<file path="config.mk">
export PLATFORM = asap7
export DESIGN_NAME = wb_assoc_cache
export DESIGN_NICKNAME = d
export VERILOG_FILES = /design/src/rtl/wb_assoc_cache.sv
export SDC_FILE = /design/constraint.sdc
export NUM_CORES = 2
export LEC_CHECK = 0
export ABC_AREA = 1
export BUFFER_PORTS_ARGS = -buffer_cell BUFx4_ASAP7_75t_R
export CORE_MARGIN = 0.5
export CORE_UTILIZATION = 63
export CORNER = TC
export DETAILED_ROUTE_END_ITERATION = 6
export PLACE_DENSITY = 0.83
export SYNTH_ARGS = -nofsm -noshare
export SYNTH_HDL_FRONTEND = slang
export SYNTH_SLANG_ARGS = --single-unit
</file>
<file path="constraint.sdc">
# times in ps, capacitances in fF
create_clock -name clk -period 660 [get_ports clk]
set_clock_uncertainty 20 [all_clocks]
set_input_delay 132 -clock clk [delete_from_list [all_inputs] [get_ports clk]]
set_output_delay 132 -clock clk [all_outputs]
set_load 0.5 [all_outputs]
</file>
<file path="src/rtl/wb_assoc_cache.sv">
// N-way set-associative write-back/write-allocate cache for 128-bit lines with tree-PLRU replacement.
// Optional saturating hit/miss counters are enabled by defining WB_ASSOC_CACHE_PERF_CNT_EN.
module wb_assoc_cache #(
  parameter int unsigned WAYS  = 2,
  parameter int unsigned SETS  = 8,
  parameter int unsigned ADR_W = 12
) (
  input  logic               clk,
  input  logic               rst_n,
  input  logic [ADR_W-1:0]   sb_adr,
  input  logic [127:0]       sb_dat_m,
  input  logic [15:0]        sb_sel,
  input  logic               sb_we,
  input  logic               sb_stb,
  input  logic               sb_cyc,
  output logic               sb_ack,
  output logic [127:0]       sb_dat_s,
  output logic [ADR_W-1:0]   wb_adr,
  output logic [127:0]       wb_dat_m,
  input  logic [127:0]       wb_dat_s,
  output logic               wb_we,
  output logic               wb_stb,
  output logic               wb_cyc,
  output logic [15:0]        wb_sel,
  input  logic               wb_ack,
  output logic               hit_pulse,
  output logic               miss_pulse
`ifdef WB_ASSOC_CACHE_PERF_CNT_EN
  ,
  output logic [31:0]        hit_cnt,
  output logic [31:0]        miss_cnt
`endif
);

  localparam int unsigned IDX_W  = $clog2(SETS);
  localparam int unsigned TAG_W  = ADR_W - IDX_W;
  localparam int unsigned WAY_W  = (WAYS > 1) ? $clog2(WAYS) : 1;
  localparam int unsigned LINE_W = 128;
  localparam int unsigned BYTES  = 16;

  typedef enum logic [1:0] {IDLE, TAG_CHK, WRITEBACK, FILL} state_e;

  state_e state_q, state_d;

  logic [ADR_W-1:0]  req_adr;
  logic              req_we;
  logic [BYTES-1:0]  req_sel;
  logic [LINE_W-1:0] req_dat;
  logic              first_q;
  logic [IDX_W-1:0]  req_idx;
  logic [TAG_W-1:0]  req_tag;

  logic [LINE_W-1:0] data_q  [WAYS][SETS];
  logic [TAG_W-1:0]  tag_q   [WAYS][SETS];
  logic [SETS-1:0]   valid_q [WAYS];
  logic [SETS-1:0]   dirty_q [WAYS];
  logic [2:0]        plru_q  [SETS];
  logic [WAY_W-1:0]  victim_q;

  logic              hit_c;
  logic [WAY_W-1:0]  hit_way_c;
  logic [WAY_W-1:0]  victim_c;
  logic              victim_dirty_c;
  logic [LINE_W-1:0] hit_line_c;
  logic [LINE_W-1:0] merged_c;

  logic              sb_ack_d, hit_d, miss_d, wb_stb_d, wb_we_d;
  logic [ADR_W-1:0]  wb_adr_d;
  logic [LINE_W-1:0] wb_dat_m_d, sb_dat_s_d;

  assign req_idx = req_adr[IDX_W-1:0];
  assign req_tag = req_adr[ADR_W-1:IDX_W];
  assign wb_cyc  = wb_stb;
  assign wb_sel  = 16'hFFFF;

  // PLRU bits point toward the side to evict next: p[0] root, p[1] ways 0/1, p[2] ways 2/3.
  function automatic logic [WAY_W-1:0] plru_victim(input logic [2:0] p);
    if (WAYS == 4)      return WAY_W'(p[0] ? {1'b1, p[2]} : {1'b0, p[1]});
    else if (WAYS == 2) return WAY_W'(p[0]);
    else                return '0;
  endfunction

  function automatic logic [2:0] plru_touch(input logic [2:0] p, input logic [WAY_W-1:0] w);
    logic [1:0] w2;
    logic [2:0] r;
    w2 = 2'(w);
    r  = p;
    if (WAYS == 4) begin
      r[0] = ~w2[1];
      if (w2[1]) r[2] = ~w2[0];
      else       r[1] = ~w2[0];
    end else if (WAYS == 2) begin
      r[0] = ~w2[0];
    end
    return r;
  endfunction

  // Lookup, byte merge and victim selection for the captured request.
  always_comb begin
    hit_c     = 1'b0;
    hit_way_c = '0;
    for (int w = 0; w < int'(WAYS); w++) begin
      if (valid_q[w][req_idx] && (tag_q[w][req_idx] == req_tag)) begin
        hit_c     = 1'b1;
        hit_way_c = WAY_W'(w);
      end
    end
    hit_line_c = data_q[hit_way_c][req_idx];
    merged_c   = hit_line_c;
    for (int b = 0; b < int'(BYTES); b++) begin
      if (req_sel[b]) merged_c[8*b +: 8] = req_dat[8*b +: 8];
    end
    victim_c = plru_victim(plru_q[req_idx]);
    for (int w = int'(WAYS) - 1; w >= 0; w--) begin
      if (!valid_q[w][req_idx]) victim_c = WAY_W'(w);
    end
    victim_dirty_c = valid_q[victim_c][req_idx] & dirty_q[victim_c][req_idx];
  end

  always_ff @(posedge clk or negedge rst_n) begin
    if (!rst_n) state_q <= IDLE;
    else        state_q <= state_d;
  end

  always_comb begin
    state_d = state_q;
    case (state_q)
      IDLE:      if (sb_stb && sb_cyc) state_d = TAG_CHK;
      TAG_CHK:   state_d = hit_c ? IDLE : (victim_dirty_c ? WRITEBACK : FILL);
      WRITEBACK: if (wb_ack) state_d = FILL;
      FILL:      if (wb_ack) state_d = TAG_CHK;
      default:   state_d = IDLE;
    endcase
  end

  // Next values for the registered outputs.
  always_comb begin
    sb_ack_d   = 1'b0;
    hit_d      = 1'b0;
    miss_d     = 1'b0;
    sb_dat_s_d = sb_dat_s;
    wb_stb_d   = wb_stb;
    wb_we_d    = wb_we;
    wb_adr_d   = wb_adr;
    wb_dat_m_d = wb_dat_m;
    case (state_q)
      TAG_CHK: begin
        if (hit_c) begin
          sb_ack_d   = 1'b1;
          hit_d      = first_q;
          sb_dat_s_d = req_we ? merged_c : hit_line_c;
        end else begin
          miss_d   = first_q;
          wb_stb_d = 1'b1;
          if (victim_dirty_c) begin
            wb_we_d    = 1'b1;
            wb_adr_d   = {tag_q[victim_c][req_idx], req_idx};
            wb_dat_m_d = data_q[victim_c][req_idx];
          end else begin
            wb_we_d  = 1'b0;
            wb_adr_d = req_adr;
          end
        end
      end
      WRITEBACK: begin
        if (wb_ack) begin
          wb_we_d  = 1'b0;
          wb_adr_d = req_adr;
        end
      end
      FILL: begin
        if (wb_ack) wb_stb_d = 1'b0;
      end
      default: ;
    endcase
  end

  always_ff @(posedge clk or negedge rst_n) begin
    if (!rst_n) begin
      sb_ack     <= 1'b0;
      hit_pulse  <= 1'b0;
      miss_pulse <= 1'b0;
      sb_dat_s   <= '0;
      wb_stb     <= 1'b0;
      wb_we      <= 1'b0;
      wb_adr     <= '0;
      wb_dat_m   <= '0;
    end else begin
      sb_ack     <= sb_ack_d;
      hit_pulse  <= hit_d;
      miss_pulse <= miss_d;
      sb_dat_s   <= sb_dat_s_d;
      wb_stb     <= wb_stb_d;
      wb_we      <= wb_we_d;
      wb_adr     <= wb_adr_d;
      wb_dat_m   <= wb_dat_m_d;
    end
  end

  // Request capture; first_q marks the initial lookup so a refill re-lookup does not count twice.
  always_ff @(posedge clk or negedge rst_n) begin
    if (!rst_n) begin
      req_adr <= '0;
      req_we  <= 1'b0;
      req_sel <= '0;
      req_dat <= '0;
      first_q <= 1'b0;
    end else if (state_q == IDLE && sb_stb && sb_cyc) begin
      req_adr <= sb_adr;
      req_we  <= sb_we;
      req_sel <= sb_sel;
      req_dat <= sb_dat_m;
      first_q <= 1'b1;
    end else if (state_q == TAG_CHK) begin
      first_q <= 1'b0;
    end
  end

  always_ff @(posedge clk or negedge rst_n) begin
    if (!rst_n) begin
      valid_q  <= '{default: '0};
      dirty_q  <= '{default: '0};
      plru_q   <= '{default: '0};
      victim_q <= '0;
    end else begin
      case (state_q)
        TAG_CHK: begin
          if (hit_c) begin
            plru_q[req_idx] <= plru_touch(plru_q[req_idx], hit_way_c);
            if (req_we && (req_sel != '0)) dirty_q[hit_way_c][req_idx] <= 1'b1;
          end else begin
            victim_q <= victim_c;
          end
        end
        WRITEBACK: if (wb_ack) dirty_q[victim_q][req_idx] <= 1'b0;
        FILL: begin
          if (wb_ack) begin
            valid_q[victim_q][req_idx] <= 1'b1;
            dirty_q[victim_q][req_idx] <= 1'b0;
          end
        end
        default: ;
      endcase
    end
  end

  // Data and tag storage carry no reset; valid bits gate their use.
  always_ff @(posedge clk) begin
    if (state_q == TAG_CHK && hit_c && req_we) begin
      data_q[hit_way_c][req_idx] <= merged_c;
    end else if (state_q == FILL && wb_ack) begin
      data_q[victim_q][req_idx] <= wb_dat_s;
      tag_q[victim_q][req_idx]  <= req_tag;
    end
  end

`ifdef WB_ASSOC_CACHE_PERF_CNT_EN
  always_ff @(posedge clk or negedge rst_n) begin
    if (!rst_n) begin
      hit_cnt  <= '0;
      miss_cnt <= '0;
    end else begin
      if (hit_pulse && (hit_cnt != 32'hFFFF_FFFF))   hit_cnt  <= hit_cnt + 32'd1;
      if (miss_pulse && (miss_cnt != 32'hFFFF_FFFF)) miss_cnt <= miss_cnt + 32'd1;
    end
  end
`endif

endmodule

</file>
After elaboration in Yosys (flattened, before gate mapping)
Memories as Yosys holds them, arrays and structs flattened. Index checks and enable logic that the tools add are counted.

Word-level logic and storage cells: 194. Register bits: 490. Memory bits (writable): 2192. Memories kept: 2.

Memories: data_q (depth 2, bits a word 1024, rd ports 2, clocked after Yosys merged registers in 0, write ports 1, line 53) `logic [LINE_W-1:0] data_q [WAYS][SETS];`; tag_q (depth 2, bits a word 72, rd ports 3, clocked after Yosys merged registers in 0, write ports 1, line 54) `logic [TAG_W-1:0] tag_q [WAYS][SETS];`.

Reduce and logical (&&, ||, !) cells: 29. Equal/unequal tests: 12. Magnitude comparators: 9. Bitwise gates (word level): 11. Multiplexer cells: 104.

Operator list (number): two-way mux 1024 bit (4); OR reduction 1024 bit (1); binary-select mux 128 bit (select 3 bit) (2); two-way mux 128 bit (6); demux 128 bit (select 3 bit) (1); two-way mux 8 bit (24); binary-select mux 9 bit (select 3 bit) (3); two-way mux 72 bit (1); two-way mux 9 bit (7); two-way mux 16 bit (3); two-way mux 12 bit (3); bitwise OR 16 bit (2); one-hot mux 16 bit (2 select lines) (1); demux 9 bit (select 3 bit) (1); two-way mux 1 bit (27); bitwise mux 24 bit (1); one-hot mux 12 bit (2 select lines) (1); == test 9 bit (2); bitwise AND 16 bit (1); demux 8 bit (select 1 bit) (2); NOT 16 bit (1); nonzero test 16 bit (1); logical AND 1 bit (13); binary-select mux 1 bit (select 3 bit) (4); other kinds (27) (53).

Depth between registers and ports, before layout
Depth after elaboration: 16. Depth in mapped cells: 23. Gate-level depth less buffers: 18.

Worst setup path after synthesis
Ideal clock, no wire load.

Path type: reg-to-reg. Start: register req_adr[2]. End: register wb_dat_m[111]. Setup slack: 61.9 ps. Data arrival time: 550.8 ps. Required time: 612.7 ps. Library setup time: 27.3 ps. Clock period less this slack: 598.1 ps. Stages on the path, launching flop included: 21. Path through: DFFASRHQNx1 -> BUFx3 -> NAND2x2 -> NOR2x2 -> INVx1 -> OAI21x1 -> NOR2x1 -> AND2x2 -> AOI21x1 -> BUFx2 -> AO21x1 -> AO21x1 -> NAND2x1 -> NOR2x1 -> NAND2x1 -> NAND3x1 -> INVx1 -> NAND2x1 -> BUFx2 -> BUFx3 -> OAI21x1.

Word-level cells in the longest chain between the ends: 14. Elaborated cells on any way between the ends: 40.

RTL lines: from (decl) (line 45) `logic [ADR_W-1:0] req_adr;`; from (signal assigned) (line 209) `req_adr <= sb_adr;`; NOT 3 -> 4 bit (implied by the code) (line 103, 113, 158); binary-select mux 3 bit (select 3 bit) (line 113) `victim_c = plru_victim(plru_q[req_idx]);`; two-way mux 3 bit (2 in a row); two-way mux 1 bit (2 in a row) (line 115) `if (!valid_q[w][req_idx]) victim_c = WAY_W'(w);`; NOT 1 -> 2 bit (implied by the code) (line 117) `victim_dirty_c = valid_q[victim_c][req_idx] & dirty_q[victim_c][req_idx];`; two-way mux 8 bit (implied by the code) (3 in a row) (line 117); binary-select mux 1 bit (select 3 bit) (line 117); two-way mux 1 bit (implied by the code) (line 117); bitwise AND 1 bit (line 117); AND reduction 3 bit (no source line); to (signal assigned) (line 196) `wb_dat_m <= wb_dat_m_d;`; to (decl) (line 19) `output logic [127:0] wb_dat_m,`.

Parallel ways exist; a longest one is shown, timed or not. The select of a mux whose other input is x is not followed. A chain may end at the register's enable or synchronous reset.

Worst setup path after layout
Start: register req_adr[0]. End: memory data_q[0][984] (netlist name).

Word-level cells in the longest chain between the ends: 14. Elaborated cells on any way between the ends: 38.

RTL lines: NOT 3 -> 4 bit (implied by the code); binary-select mux 9 bit (select 3 bit) (line 103) `if (valid_q[w][req_idx] && (tag_q[w][req_idx] == req_tag)) begin`; two-way mux 9 bit (implied by the code) (2 in a row) (line 103); == test 9 bit (line 103); logical AND 1 bit (line 103); two-way mux 1 bit (2 in a row) (line 103); logical AND 1 bit (2 in a row) (line 249) `if (state_q == TAG_CHK && hit_c && req_we) begin`; two-way mux 1 bit (line 249); two-way mux 1024 bit (implied by the code) (line 252) `data_q[victim_q][req_idx] <= wb_dat_s;`; OR reduction 1024 bit (no source line); two-way mux 1024 bit (no source line) / two-way mux 1 bit (equally long branches); to (decl) (line 53).

Parallel ways exist; a longest one is shown, timed or not. The select of a mux whose other input is x is not followed.

==> metrics <==
status finished with violations; violated checks slew limit, setup timing; Clock power frac 0.119; cell family with most CP delay simple AND/OR/NAND/NOR gates; vias per cell around 9.0; H-tree Lvls 4; fin cells approximately 22000; Seq cells post-synth 2666; CP Data Required Time between 700 and 800 ps; Sink Count between 2000 and 3000; PortBufs ~560; Post-DRT Antenna Nets 0; TritonCTS clock tree done; Initial Util 0.632; WL M2 20900 microns; sequential fraction of the synthesis area 0.324; CTS root buffer BUFx16f; Clock Tree Buf Depth 4; Die H ~64 microns; Slew @ Worst Pin ~370 ps; switching power roughly 19 mW; Post-Synthesis Cell Area 2520 sq um; I/O pins 580; Setup crit end kind register; GRT Overall Usage 0.208; largest net degree at the start of global routing roughly 120; setup total negative slack -35253 ps; worst skew pair latency 132 ps; core area ~4000 sq um; Hold/Removal Path Class primary input to register; Clk pin slew, worst setup/hold paths 17 ps; clock period minus worst slack 716 ps; # rows about 230; critical path class register to register; final worst-path setup slack -55.6 ps; sw frac 0.486; grt ovf 0; Crit path top cell by count AOI21x1; part of the power in combinational logic 0.640; most common cell after layout, fill and taps aside AOI21x1; RSZ-0062 raised after global routing yes; Nets around 22000; post-synthesis cell count roughly 20000; Slew headroom -0.149; Cell Pwr Density 13800 nW/um^2; Fillers roughly 19000; vias in the first global route between 150k and 200k; uppermost layer routed M7; Worst Setup Start Kind register; worst-path fanout max 42; die area 4130 sq um; dpl ws -26.2 ps; CP Cell Sequence BUFx3, BUFx6f, BUFx6f, NOR2x1, OAI21x1, AOI21x1, OR3x1, NAND3x1, NOR2x2, BUFx6f, BUFx10, NAND3x1, AOI21x1, OAI21x1, NAND2x1, NOR2x1, AOI21x1, AOI21x1, BUFx6f, AOI21x1; Tcrit/Tclk final 1.08; Worst Path Buf+Inv 6; final setup vio count about 2100; detailed-router iteration count before antenna repair 6; dominant cells by area after synthesis DFFHQNx1 (25%), AOI21x1 (25%), OAI21x1 (8.4%); syn_area_per_cell about 0.12 sq um; Die X approximately 64 microns; Max VDD drop between 10000 and 15000 uV; area share of the largest cell type after synthesis 0.253; area added between synthesis and finish 10.4%; routed wire length on M3 between 30000 and 40000 microns; Slowest-stage cell, CP DFFASRHQNx1; Internal Dissipation just under 20 mW; most frequent cells in the layout AOI21x1 (5335), INVx1 (2467), DFFHQNx1 (2192); Seq pwr share 0.241; M4 wire length about 14000 microns; Inserted Diodes 0; synth warn 1; Routed WL per cell 3.31 microns; final hold viol count 0; CTS buffer count around 150; max-slew violations between 70 and 80; Total Wirelength 74100 microns; gpl congestion between 0.6 and 0.7; Yosys top cell by area DFFHQNx1; first-pass GRT wire length around 110000 microns; DR vias ~200k; Yosys cell types 37; CP peak stage delay roughly 64 ps; f_max roughly 1400 MHz; final hold slack 25.6 ps; Max-Cap Viols 0; DR iter-0 viols about 3500; drt drc 0; Leak 2440 nW; Post-DP HPWL 49400 microns; Inst Count DP ~22000; share of post-route cells with drive strength above 1 0.180; CP Data Arrival Time roughly 810 ps
cell type report:
cell class | instances | area [sq um] | area share
Clock buffer | 222 | 78.5 | 0.0281
Clock inverter | 58 | 6.42 | 0.00230
Multi-Input combinational cell | 13324 | 1450 | 0.520
Inverter | 2485 | 110 | 0.0394
Timing Repair Buffer | 2450 | 282 | 0.101
Tap cell | 704 | 20.5 | 0.00736
Timing Repair inverter | 2 | 0.233 | 0.0000837
Sequential cell | 2666 | 819 | 0.294
Tie cell | 490 | 21.4 | 0.00769
routing by layer:
| layer | vias to the layer above | global-route usage |
|---|---|---|
| M1 | 69816 | - |
| M2 | 109514 | 0.472 |
| M3 | 19708 | 0.436 |
| M4 | 1965 | 0.0623 |
| M5 | 76 | 0.0461 |
| M6 | 14 | 0.0000149 |
| M7 | - | 0.000651 |
power by group through the flow:
| stage | Clock (mW) | Sequential, mW | Combinational (mW) |
|---|---|---|---|
| 3_3_place_gp | 0 | 9.37 | 23.4 |
| 4_1_cts | 4.53 | 9.24 | 23.9 |
| 2_1_floorplan | 0 | 9.22 | 18.8 |
| 6_report | 4.57 | 9.25 | 24.6 |
| 3_5_place_dp | 0 | 9.41 | 23.7 |
| 5_1_grt | 4.67 | 9.34 | 25.3 |
worst paths after layout:
kind                                             to  depth (start not counted)  slack, ps              startpoint
max                        data_q[0][984]$_DFFE_PP_                         20        -56  req_adr[0]$_DFFE_PN0P_
max in group asynchronous  sb_dat_s[90]$_DFFE_PN0P_                          4        421                   rst_n
min                          req_adr[0]$_DFFE_PN0P_                          2         26               sb_adr[0]
min reg2reg                  dirty_q[3]$_DFFE_PN0P_                          1         35  dirty_q[3]$_DFFE_PN0P_
min in group asynchronous   req_dat[70]$_DFFE_PN0P_                          3         40                   rst_n
max reg2reg                data_q[0][984]$_DFFE_PP_                         20        -56  req_adr[0]$_DFFE_PN0P_
metrics by stage:
step	power, mW	util	cell area [sq um]
after floorplan	28.0	-	2550
after global placement	32.8	0.667	2670
after detailed placement	33.1	0.667	2670
after CTS	37.6	0.693	2770
after global routing	39.3	0.698	2790
final	38.4	0.698	2790
synth_stat cells:
| cell type | count |
|---|---|
| NAND2x1 | 1161 |
| BUFx4f | 1 |
| INVx2 | 5 |
| OA21x2 | 331 |
| OA211x2 | 187 |
| DFFHQNx1 | 2192 |
| BUFx4 | 31 |
| XOR2x2 | 3 |
| NAND2x2 | 5 |
| NOR2x1 | 1218 |
| INVx6 | 1 |
| AND4x1 | 76 |
| AO32x1 | 145 |
| OAI21x1 | 1822 |
| AO22x1 | 2 |
| AND5x1 | 10 |
| NOR2x2 | 3 |
| AOI22x1 | 10 |
| BUFx6f | 9 |
| BUFx2 | 1785 |
| OAI22x1 | 16 |
| AOI21x1 | 5335 |
| BUFx5 | 29 |
| OR2x2 | 5 |
| TIEHIx1 | 1 |
| AND3x1 | 189 |
| INVx1 | 2479 |
| AO21x1 | 1415 |
| BUFx3 | 150 |
| OA22x2 | 1 |
| OR4x1 | 66 |
| AOI211x1 | 41 |
| DFFASRHQNx1 | 474 |
| AND2x2 | 574 |
| NAND3x1 | 655 |
| NOR3x1 | 5 |
| OR3x1 | 49 |
kinds of logic (layout without fill, tap and decap cells):
| group | Yosys count | after routing | share of synthesized area |
|---|---|---|---|
| compound gates | 9305 | 9305 | 0.413 |
| xor+xnor | 3 | 3 | 0.000191 |
| buf+inv | 4490 | 5217 | 0.103 |
| flops | 2666 | 2666 | 0.324 |
| other cells | 1 | 490 | 0.0000173 |
| simple gates | 4016 | 4016 | 0.159 |
flip-flops by register name (all words and copies together) (netlist names), 2 cells and up:
register	count
dirty_q	16
req_sel	16
wb_dat_m	128
req_adr	12
wb_adr	12
tag_q	144
state_q	2
valid_q	16
req_dat	128
data_q	2048
sb_dat_s	128
plru_q	8
what timing repair did:
item | 4_1_cts | 5_1_grt
setup endpoints to repair | 2077 | 2251
setup buffers | 16 | 59
endpoints found under the hold margin | 186 | 0
hold buffers | 195 | 0
cloned | 7 | 24
pin swaps | 9 | 64
resized for setup | 61 | 153
Note: power is estimated with default switching activity, not from simulation.
